`src/rtl/addr_mode_sequencer.sv`:
```
// 6502 addressing-mode sequencer: resolves the effective address of each decoded
// instruction, walks the pointer/operand reads over a req/ack port and stalls upstream while busy.
module addr_mode_sequencer #(
  parameter int ADDR_W       = 16,
  parameter int DATA_W       = 8,
  parameter bit PAGE_PENALTY = 1'b1,
  parameter bit JMP_IND_BUG  = 1'b1
) (
  input  logic              clk,
  input  logic              rst,
  input  logic              start,
  input  logic [3:0]        mode,
  input  logic              is_store,
  input  logic [DATA_W-1:0] op_lo,
  input  logic [DATA_W-1:0] op_hi,
  input  logic [DATA_W-1:0] x_reg,
  input  logic [DATA_W-1:0] y_reg,
  input  logic [ADDR_W-1:0] pc_next,
  output logic              mem_req,
  output logic [ADDR_W-1:0] mem_addr,
  input  logic [DATA_W-1:0] mem_rdata,
  input  logic              mem_ack,
  output logic              busy,
  output logic              done,
  output logic [ADDR_W-1:0] ea,
  output logic [DATA_W-1:0] operand,
  output logic              page_cross
);
  localparam int HI_W = ADDR_W - DATA_W;

  localparam logic [3:0] M_IMM  = 4'd2;
  localparam logic [3:0] M_ABS  = 4'd3;
  localparam logic [3:0] M_ZP   = 4'd4;
  localparam logic [3:0] M_ZPX  = 4'd5;
  localparam logic [3:0] M_ABSX = 4'd6;
  localparam logic [3:0] M_REL  = 4'd8;
  localparam logic [3:0] M_INDX = 4'd9;
  localparam logic [3:0] M_INDY = 4'd10;
  localparam logic [3:0] M_IND  = 4'd11;
  localparam logic [3:0] M_ZPY  = 4'd12;
  localparam logic [3:0] M_ABSY = 4'd13;

  typedef enum logic [2:0] {S_IDLE, S_PTR_LO, S_PTR_HI, S_FIX, S_DATA, S_DONE} state_e;

  state_e            state, state_d;
  logic [3:0]        mode_r;
  logic              store_r;
  logic [DATA_W-1:0] y_r;
  logic [DATA_W-1:0] lo_r, lo_d;
  logic [DATA_W-1:0] data_r, data_d;
  logic [ADDR_W-1:0] ptr_r, ptr_d;
  logic [ADDR_W-1:0] addr_r, addr_d;
  logic              cross_r, cross_d;

  logic [DATA_W-1:0] zp_x, zp_y, ptr_lo_inc;
  logic [ADDR_W-1:0] abs_base, abs_x, abs_y, rel_ea, ptr_base, ind_y_ea, ptr_hi_addr;

  function automatic logic [ADDR_W-1:0] zp(input logic [DATA_W-1:0] b);
    return {{HI_W{1'b0}}, b};
  endfunction

  // Indexed modes pay the FIX cycle on a page cross, and stores always pay it.
  function automatic state_e after_index(input logic crossed, input logic store);
    if (PAGE_PENALTY && (crossed || store)) return S_FIX;
    else if (store)                          return S_DONE;
    else                                     return S_DATA;
  endfunction

  assign zp_x       = op_lo + x_reg;
  assign zp_y       = op_lo + y_reg;
  assign abs_base   = {op_hi, op_lo};
  assign abs_x      = abs_base + {{HI_W{1'b0}}, x_reg};
  assign abs_y      = abs_base + {{HI_W{1'b0}}, y_reg};
  assign rel_ea     = pc_next + {{HI_W{op_lo[DATA_W-1]}}, op_lo};
  assign ptr_base   = {mem_rdata, lo_r};
  assign ind_y_ea   = ptr_base + {{HI_W{1'b0}}, y_r};
  assign ptr_lo_inc = ptr_r[DATA_W-1:0] + DATA_W'(1);
  // Zero-page pointers and the buggy IND fetch both wrap inside the pointer's page.
  assign ptr_hi_addr = (mode_r == M_IND && !JMP_IND_BUG) ? ptr_r + ADDR_W'(1)
                                                          : {ptr_r[ADDR_W-1:DATA_W], ptr_lo_inc};

  always_comb begin
    // NOTE: every signal written here gets a default first, so no path can infer a latch.
    state_d  = state;
    lo_d     = lo_r;
    ptr_d    = ptr_r;
    addr_d   = addr_r;
    cross_d  = cross_r;
    data_d   = data_r;
    mem_req  = 1'b0;
    mem_addr = '0;
    case (state)
      S_IDLE: if (start) begin
        addr_d  = '0;
        cross_d = 1'b0;
        ptr_d   = '0;
        data_d  = (mode == M_IMM) ? op_lo : '0;
        state_d = S_DONE;  // ACC, IMP, IMM and unassigned codes carry no address
        case (mode)
          M_ABS:  begin addr_d = abs_base;  state_d = is_store ? S_DONE : S_DATA; end
          M_ZP:   begin addr_d = zp(op_lo); state_d = is_store ? S_DONE : S_DATA; end
          M_ZPX:  begin addr_d = zp(zp_x);  state_d = is_store ? S_DONE : S_DATA; end
          M_ZPY:  begin addr_d = zp(zp_y);  state_d = is_store ? S_DONE : S_DATA; end
          M_ABSX: begin
            addr_d  = abs_x;
            cross_d = abs_x[ADDR_W-1:DATA_W] != op_hi;
            state_d = after_index(cross_d, is_store);
          end
          M_ABSY: begin
            addr_d  = abs_y;
            cross_d = abs_y[ADDR_W-1:DATA_W] != op_hi;
            state_d = after_index(cross_d, is_store);
          end
          M_REL: begin
            addr_d  = rel_ea;
            cross_d = rel_ea[ADDR_W-1:DATA_W] != pc_next[ADDR_W-1:DATA_W];
          end
          M_INDX: begin ptr_d = zp(zp_x);  state_d = S_PTR_LO; end
          M_INDY: begin ptr_d = zp(op_lo); state_d = S_PTR_LO; end
          M_IND:  begin ptr_d = abs_base;  state_d = S_PTR_LO; end
          default: ;
        endcase
      end
      S_PTR_LO: begin
        mem_req  = 1'b1;
        mem_addr = ptr_r;
        if (mem_ack) begin
          lo_d    = mem_rdata;
          state_d = S_PTR_HI;
        end
      end
      S_PTR_HI: begin
        mem_req  = 1'b1;
        mem_addr = ptr_hi_addr;
        if (mem_ack) begin
          addr_d = ptr_base;
          case (mode_r)
            M_INDY: begin
              addr_d  = ind_y_ea;
              cross_d = ind_y_ea[ADDR_W-1:DATA_W] != mem_rdata;
              state_d = after_index(cross_d, store_r);
            end
            M_IND:   state_d = S_DONE;
            default: state_d = store_r ? S_DONE : S_DATA;
          endcase
        end
      end
      S_FIX:  state_d = store_r ? S_DONE : S_DATA;
      S_DATA: begin
        mem_req  = 1'b1;
        mem_addr = addr_r;
        if (mem_ack) begin
          data_d  = mem_rdata;
          state_d = S_DONE;
        end
      end
      S_DONE:  state_d = S_IDLE;
      default: state_d = S_IDLE;
    endcase
  end

  assign busy = (state != S_IDLE);
  assign done = (state == S_DONE);

  always_ff @(posedge clk) begin
    // NOTE: this block only holds registers, so every assignment is non-blocking.
    if (rst) begin
      state      <= S_IDLE;
      mode_r     <= '0;
      store_r    <= 1'b0;
      y_r        <= '0;
      lo_r       <= '0;
      ptr_r      <= '0;
      addr_r     <= '0;
      cross_r    <= 1'b0;
      data_r     <= '0;
      ea         <= '0;
      operand    <= '0;
      page_cross <= 1'b0;
    end else begin
      state   <= state_d;
      lo_r    <= lo_d;
      ptr_r   <= ptr_d;
      addr_r  <= addr_d;
      cross_r <= cross_d;
      data_r  <= data_d;
      if (state == S_IDLE && start) begin
        mode_r  <= mode;
        store_r <= is_store;
        y_r     <= y_reg;
      end
      // Results are published only on entry to DONE and held until the next one.
      if (state_d == S_DONE && state != S_DONE) begin
        ea         <= addr_d;
        operand    <= data_d;
        page_cross <= cross_d;
      end
    end
  end
endmodule
```
`config.mk`:
```
export PLATFORM = ihp-sg13g2
export DESIGN_NAME = addr_mode_sequencer
export DESIGN_NICKNAME = d
export VERILOG_FILES = /design/src/rtl/addr_mode_sequencer.sv
export SDC_FILE = /design/constraint.sdc
export NUM_CORES = 1
export LEC_CHECK = 0
export BUFFER_PORTS_ARGS = -buffer_cell sg13g2_buf_2
export CAP_MARGIN = 20
export CORE_MARGIN = 17
export CORE_UTILIZATION = 40
export CTS_CLUSTER_SIZE = 8
export DETAILED_ROUTE_END_ITERATION = 7
export GPL_ROUTABILITY_DRIVEN = 0
export PLACE_DENSITY = 0.7
export SLEW_MARGIN = 20
export SYNTH_ARGS = -nofsm -noshare
export SYNTH_HDL_FRONTEND = slang
export SYNTH_SLANG_ARGS = --single-unit
```
`constraint.sdc`:
```
create_clock -name clk -period 1.9 [get_ports clk]
set_input_delay 0.19 -clock clk [delete_from_list [all_inputs] [get_ports clk]]
set_output_delay 0.19 -clock clk [all_outputs]
set_load 0.005 [all_outputs]
```
==> impl_metrics.xml, run 1 <==
<?xml version="1.0" encoding="UTF-8"?>
<metrics>
  <group name="status">
    <metric name="run_status" unit="">finished, violations left</metric>
    <metric name="failed_checks" unit="">fanout limit</metric>
  </group>
  <group name="global_routing">
    <metric name="overflow" unit="">0</metric>
    <metric name="number_of_antenna_violations_at_the_first_check_in_global_routing" unit="">0</metric>
    <metric name="maximum_number_of_pins_on_one_net_before_global_route_repair" unit="">17</metric>
    <metric name="via_count_of_the_first_global_routing_pass" unit="">8415</metric>
    <metric name="track_usage" unit="">0.101</metric>
    <metric name="grt_first_pass_wirelength" unit="um">58700</metric>
  </group>
  <group name="yosys">
    <metric name="seq_cells_post_synth" unit="">90</metric>
    <metric name="synth_sequential_area_ratio" unit="">0.304</metric>
    <metric name="synthFlopType" unit="">dfrbpq_1</metric>
    <metric name="synthDistinctLibCells" unit="">43</metric>
    <metric name="syn_avg_cell_area" unit="um2">12.9</metric>
    <metric name="post_synth_instance_area" unit="um2">14500</metric>
    <metric name="synth_comb_area_leader" unit="">simple AND/OR/NAND/NOR gates</metric>
    <metric name="synth_simple_gate_area_share" unit="">0.311</metric>
    <metric name="netlist_instances" unit="">1125</metric>
    <metric name="synth_compound_gate_area_share" unit="">0.221</metric>
    <metric name="synth_xor_area_frac" unit="">0.0560</metric>
    <metric name="yosys_warnings" unit="">1</metric>
    <metric name="post_synth_mux_area_share" unit="">0.00625</metric>
  </group>
  <group name="clocking">
    <metric name="cts_tree" unit="">built</metric>
    <metric name="cts-root-buf" unit="">buf_8</metric>
    <metric name="clkSinkCount" unit="">90</metric>
    <metric name="clock_buffer_count_from_cts" unit="">17</metric>
    <metric name="ctsLongestPathBuffers" unit="">2</metric>
    <metric name="cts.clk_slew.worst_paths" unit="ps">30</metric>
    <metric name="htree_levels" unit="">4</metric>
    <metric name="worst_skew_pair_later_pin_latency" unit="ps">300</metric>
  </group>
  <group name="final_layout">
    <metric name="final.fill_count" unit="">2168</metric>
    <metric name="layout.cells.most_common" unit="">buf_1</metric>
    <metric name="area.growth.synth_to_final" unit="%">20.5</metric>
    <metric name="share_of_cells_above_drive_strength_1" unit="">0.162</metric>
    <metric name="layout.cell_area.non_filler" unit="um2">17500</metric>
    <metric name="multiInputGateArea" unit="um2">8670</metric>
    <metric name="most_used_cells_in_the_layout_excluding_fill_and_tap_cells" unit="">buf_1, buf_2, nand2_1</metric>
    <metric name="antenna-diode-count" unit="">0</metric>
    <metric name="seqCellArea" unit="um2">4430</metric>
    <metric name="design.final.nets" unit="">1509</metric>
  </group>
  <group name="detailed_routing">
    <metric name="viasPerCell" unit="">6.20</metric>
    <metric name="wl_per_cell" unit="um">27.1</metric>
    <metric name="dr_total_vias" unit="">8971</metric>
    <metric name="post-route-drc-count" unit="">0</metric>
    <metric name="drt_pass1_iterations" unit="">4</metric>
    <metric name="dr.first_iter.drc_count" unit="">682</metric>
    <metric name="wirelength" unit="um">39300</metric>
    <metric name="antenna_violating_nets_post_route" unit="">0</metric>
  </group>
  <group name="place">
    <metric name="dpl.hpwl" unit="um">32500</metric>
    <metric name="detailed_place.area" unit="um2">16500</metric>
    <metric name="buffer_ports.inserted" unit="">108</metric>
  </group>
  <group name="critical_path">
    <metric name="worstPathArrival" unit="ps">2020</metric>
    <metric name="rr_worst_depth" unit="">12</metric>
    <metric name="timing.critical_path.from_type" unit="">register</metric>
    <metric name="worst-setup-path-type" unit="">reg2reg</metric>
    <metric name="crit_fanout" unit="">5</metric>
    <metric name="timing.critical_path.required" unit="ps">2080</metric>
    <metric name="setup.worst_path.end_class" unit="">register</metric>
  </group>
  <group name="hold_path">
    <metric name="whs_path_depth" unit="">2</metric>
    <metric name="hold_class" unit="">in2reg</metric>
  </group>
  <group name="timing">
    <metric name="worst_clock_skew" unit="ps">5.97</metric>
    <metric name="tightest_slew" unit="ps">510</metric>
    <metric name="unrepaired_setup_endpoints_after_global_routing" unit="">yes</metric>
    <metric name="final_max_slew_viol_count" unit="">0</metric>
    <metric name="min_period" unit="ps">1840</metric>
    <metric name="post-route-period-util" unit="">0.970</metric>
    <metric name="timing.max_slew.rel_slack" unit="">0.797</metric>
    <metric name="total_setup_violations_reported_at_the_end_of_the_flow" unit="">0</metric>
    <metric name="number_of_max_fanout_violations_in_the_final_report" unit="">1</metric>
    <metric name="holdWs" unit="ps">70.9</metric>
    <metric name="max_freq" unit="GHz">0.543</metric>
    <metric name="hold_viol" unit="">0</metric>
  </group>
  <group name="floorplanning">
    <metric name="die_h" unit="um">225</metric>
    <metric name="core_area" unit="um2">35200</metric>
    <metric name="overall_die_width" unit="um">225</metric>
    <metric name="initial_utilization" unit="">0.413</metric>
    <metric name="core.rowCount" unit="">49</metric>
    <metric name="die_area" unit="um2">50400</metric>
    <metric name="boundaryPins" unit="">109</metric>
    <metric name="tapCellCount" unit="">0</metric>
  </group>
  <group name="job">
    <metric name="cap_viol_max_count" unit="">0</metric>
  </group>
  <group name="power">
    <metric name="vdd.ir_drop.worst" unit="V">0.0225</metric>
    <metric name="total_leakage_power" unit="uW">1.18</metric>
    <metric name="finalPower" unit="uW">6590</metric>
    <metric name="power_per_unit_of_standard_cell_area" unit="nW/um2">376</metric>
  </group>
</metrics>
[critical path: stages (launching register included)]
cell and delay, ps:
dfrbpq_1 240, xnor2_1 160, nor3_1 80, o21ai_1 80, nand3_1 120, a221oi_1 180
a221oi_1 180, and2_2 140, a21oi_2 150, buf_2 150, buf_1 80, and4_1 140
nor3_2 40
[cell type report]
cell class                 instances  area share
multi-input combinational        873       0.495
sequential                        90       0.253
timing repair buffer             326       0.155
clock buffer                      17      0.0428
tie                               90      0.0373
inverter                          46      0.0146
clock inverter                     6     0.00187
[per-layer routing]
layer   share of wire  GRT usage  wire length, um  up-vias
Metal3           0.43      0.155            16900      377
Metal2           0.52      0.260            20300     4083
Metal4          0.054   0.000779             2130        5
Metal1              -          -                -     4506
Metal5        0.00033          0               13        -
[Yosys cell counts, drive strengths merged (22+ instances only)]
library cell	n	area, um2
buf	113	1200
nor3	57	626
nand2	122	893
o21ai	101	916
inv	46	254
xnor2	32	464
and3	22	279
xor2	24	348
a21oi	99	925
nor2	122	947
nand3	40	363
a221oi	33	479
dfrbpq	90	4410
and2	51	463
a22oi	60	651
[metrics by stage]
step / worst slack (ps) / util / setup TNS (ps) / std cells
2_1_floorplan: 67.5 / - / 0 / 1214
3_3_place_gp: -150 / 0.468 / -3430 / 1406
3_5_place_dp: -248 / 0.468 / -6430 / 1406
4_1_cts: 5.67 / 0.490 / 0 / 1429
5_1_grt: -62.9 / 0.497 / -634 / 1448
6_report: 57.4 / 0.497 / 0 / 1448
[kinds of logic (layout without fill, tap and decap cells)]
family | Yosys count | after routing
XOR/XNOR | 56 | 56
flip-flops | 90 | 90
AO/OA/AOI/OAI | 311 | 311
AND/OR/NAND/NOR | 501 | 501
other | 1 | 90
buffers and inverters | 161 | 395
multiplexers | 5 | 5
[sequential cells by signal, indices dropped and copies added (netlist names)]
name and count:
page_cross 1, store_r 1, mode_r 4, addr_r 16
state 3, ea 16, lo_r 8, cross_r 1
data_r 8, y_r 8, operand 8, ptr_r 16
[where the power goes]
group          total (uW)  switching [uW]  internal [uW]
clock                1880             613           1270
combinational        1690             993            701
sequential           3010             117           2900
[what timing repair did]
action	4_1_cts	5_1_grt
pin swaps	0	25
hold buffers	0	0
setup endpoints to repair	1	42
setup buffers	0	19
gates resized for setup	1	31
[final timing paths]
kind,startpoint,to,slack [ps]
max,lo_r[5],ea[7],60
max reg2reg,lo_r[5],ea[7],60
min reg2reg,ea[13],ea[13],290
min,rst,ea[4],70
Note: power is estimated with default switching activity, not from simulation.
==> run 2: changes to the inputs <==
--- a/config.mk
+++ b/config.mk
@@ -12,6 +12,7 @@
 export CTS_CLUSTER_SIZE = 8
 export DETAILED_ROUTE_END_ITERATION = 7
 export GPL_ROUTABILITY_DRIVEN = 0
+export MAX_ROUTING_LAYER = Metal4
 export PLACE_DENSITY = 0.7
 export SLEW_MARGIN = 20
 export SYNTH_ARGS = -nofsm -noshare
==> impl_metrics.xml, run 2 (synthesized netlist as in run 1, its figures left out) <==
<?xml version="1.0" encoding="UTF-8"?>
<metrics>
  <group name="status">
    <metric name="run_status" unit="">finished, violations left</metric>
    <metric name="failed_checks" unit="">fanout limit</metric>
  </group>
  <group name="floorplanning">
    <metric name="boundaryPins" unit="">109</metric>
    <metric name="die_h" unit="um">225</metric>
    <metric name="tapCellCount" unit="">0</metric>
    <metric name="die_area" unit="um2">50400</metric>
    <metric name="core.rowCount" unit="">49</metric>
    <metric name="initial_utilization" unit="">0.413</metric>
    <metric name="overall_die_width" unit="um">225</metric>
    <metric name="core_area" unit="um2">35200</metric>
  </group>
  <group name="final_layout">
    <metric name="design.final.nets" unit="">1509</metric>
    <metric name="antenna-diode-count" unit="">0</metric>
    <metric name="share_of_cells_above_drive_strength_1" unit="">0.163</metric>
    <metric name="layout.cells.most_common" unit="">buf_1</metric>
    <metric name="area.growth.synth_to_final" unit="%">20.6</metric>
    <metric name="biggestRegsByFlops" unit="">addr_r x16, ea x16, ptr_r x16</metric>
    <metric name="most_used_cells_in_the_layout_excluding_fill_and_tap_cells" unit="">buf_1, buf_2, nand2_1</metric>
    <metric name="final_util" unit="">0.498</metric>
  </group>
  <group name="power">
    <metric name="power_switching" unit="uW">1720</metric>
    <metric name="power.share.combinational" unit="">0.257</metric>
    <metric name="finalPower" unit="uW">6590</metric>
    <metric name="internal_power" unit="uW">4870</metric>
    <metric name="vdd.ir_drop.worst" unit="V">0.0226</metric>
    <metric name="total_leakage_power" unit="uW">1.18</metric>
    <metric name="seqPwrFrac" unit="">0.457</metric>
    <metric name="power_per_unit_of_standard_cell_area" unit="nW/um2">376</metric>
    <metric name="netSwitchingFraction" unit="">0.261</metric>
    <metric name="share_clk_of_total_power" unit="">0.286</metric>
  </group>
  <group name="timing">
    <metric name="hold_viol" unit="">0</metric>
    <metric name="post-route-period-util" unit="">0.977</metric>
    <metric name="max_freq" unit="GHz">0.539</metric>
    <metric name="holdWs" unit="ps">65.9</metric>
    <metric name="timing.max_slew.rel_slack" unit="">0.802</metric>
    <metric name="worst_clock_skew" unit="ps">8.20</metric>
    <metric name="tightest_slew" unit="ps">498</metric>
    <metric name="number_of_max_fanout_violations_in_the_final_report" unit="">1</metric>
    <metric name="final_max_slew_viol_count" unit="">0</metric>
    <metric name="min_period" unit="ps">1860</metric>
    <metric name="unrepaired_setup_endpoints_after_global_routing" unit="">yes</metric>
    <metric name="total_setup_violations_reported_at_the_end_of_the_flow" unit="">0</metric>
  </group>
  <group name="clocking">
    <metric name="clkSinkCount" unit="">90</metric>
    <metric name="worst_skew_pair_later_pin_latency" unit="ps">300</metric>
    <metric name="htree_levels" unit="">4</metric>
    <metric name="clock_buffer_count_from_cts" unit="">17</metric>
    <metric name="ctsLongestPathBuffers" unit="">2</metric>
    <metric name="cts-root-buf" unit="">buf_8</metric>
    <metric name="cts.clk_slew.worst_paths" unit="ps">30</metric>
    <metric name="cts_tree" unit="">built</metric>
    <metric name="post_cts_hold_buffer_count" unit="">0</metric>
  </group>
  <group name="hold_path">
    <metric name="min_to" unit="">ea[4]</metric>
    <metric name="hold_class" unit="">in2reg</metric>
    <metric name="whs_path_depth" unit="">2</metric>
    <metric name="hold_start" unit="">rst</metric>
  </group>
  <group name="global_routing">
    <metric name="via_count_of_the_first_global_routing_pass" unit="">8460</metric>
    <metric name="track_usage" unit="">0.140</metric>
    <metric name="number_of_antenna_violations_at_the_first_check_in_global_routing" unit="">0</metric>
    <metric name="overflow" unit="">0</metric>
    <metric name="maximum_number_of_pins_on_one_net_before_global_route_repair" unit="">17</metric>
    <metric name="grt_first_pass_wirelength" unit="um">58900</metric>
  </group>
  <group name="detailed_routing">
    <metric name="viasPerCell" unit="">6.18</metric>
    <metric name="post-route-drc-count" unit="">0</metric>
    <metric name="drt_pass1_iterations" unit="">5</metric>
    <metric name="dr.first_iter.drc_count" unit="">640</metric>
    <metric name="wirelength" unit="um">39300</metric>
    <metric name="dr_total_vias" unit="">8950</metric>
    <metric name="antenna_violating_nets_post_route" unit="">0</metric>
    <metric name="wl_per_cell" unit="um">27.2</metric>
  </group>
  <group name="critical_path">
    <metric name="crit_fanout" unit="">5</metric>
    <metric name="timing.rr.end" unit="">ea[7]</metric>
    <metric name="r2r_setup_slack" unit="ps">40</metric>
    <metric name="worstPathArrival" unit="ps">2040</metric>
    <metric name="timing.critical_path.required" unit="ps">2080</metric>
    <metric name="worst-setup-path-type" unit="">reg2reg</metric>
    <metric name="worst_r2r_startpoint" unit="">lo_r[5]</metric>
    <metric name="timing.critical_path.from_type" unit="">register</metric>
    <metric name="rr_worst_depth" unit="">12</metric>
    <metric name="setup.worst_path.end_class" unit="">register</metric>
  </group>
  <group name="place">
    <metric name="dpl.hpwl" unit="um">32500</metric>
    <metric name="buffer_ports.inserted" unit="">108</metric>
  </group>
  <group name="job">
    <metric name="cap_viol_max_count" unit="">0</metric>
  </group>
</metrics>
-- run 2: cell types whose count changed in the layout (fill, tap and decap cells not counted) --
| cell | change |
|---|---|
| nor4_2 | +1 |
| buf_1 | -1 |
| buf_2 | +1 |
| nor4_1 | -1 |
-- run 2: final cells by class --
class	instances	area (um2)
fill	2168	17700
multi-input combinational	873	8690
sequential	90	4430
timing repair buffer	326	2720
clock buffer	17	749
tie	90	653
inverter	46	256
clock inverter	6	32.7
-- run 2: what timing repair did --
item	in CTS	in global routing
pin swaps	0	26
gates resized for setup	1	33
setup buffers	0	19
setup endpoints to repair	1	41
-- run 2: worst max-delay path by stage --
| stage | from | cells after the start | slack, ps | endpoint |
|---|---|---|---|---|
| floorplan | y_reg[4] | 12 | 70 | ea[7] |
| global placement | op_lo[0] | 14 | -150 | operand[7] |
| detailed placement | op_lo[0] | 14 | -250 | ea[11] |
| CTS | lo_r[2] | 12 | 6 | operand[7] |
| global route | lo_r[2] | 12 | -60 | ea[7] |
| finish | lo_r[5] | 12 | 40 | ea[7] |
-- run 2: stage by stage --
stage	cell area [um2]	setup TNS [ps]	setup WS, ps	std cells
after global routing	17500	-691	-64.4	1448
after detailed placement	16500	-6430	-248	1406
final	17500	0	43.4	1448
after CTS	17300	0	5.67	1429
after floorplan	15200	0	67.5	1214
after global placement	16500	-3430	-150	1406
-- run 2: critical path, cell delays in order (launching register included) --
cell      delay, ps
dfrbpq_1        250
xnor2_1         160
nor3_1           80
o21ai_1          80
nand3_1         120
a221oi_1        180
a221oi_1        190
and2_2          140
a21oi_2         150
buf_2           150
buf_1            80
and4_1          140
nor3_2           40
-- run 2: power by group through the flow --
stage	clock [uW]	combinational, uW	sequential [uW]
2_1_floorplan	0	1100	2980
3_3_place_gp	0	1580	3030
3_5_place_dp	0	1610	3030
4_1_cts	1900	1620	3010
5_1_grt	1970	1850	3030
6_report	1880	1700	3010
-- run 2: layer usage --
metal,share of wire,up-vias,global-route usage,wire length [um]
Metal1,-,4510,-,-
Metal2,0.51,4082,0.260,20200
Metal3,0.43,358,0.155,17000
Metal4,0.056,0,0.000779,2190
Metal5,0,-,-,0
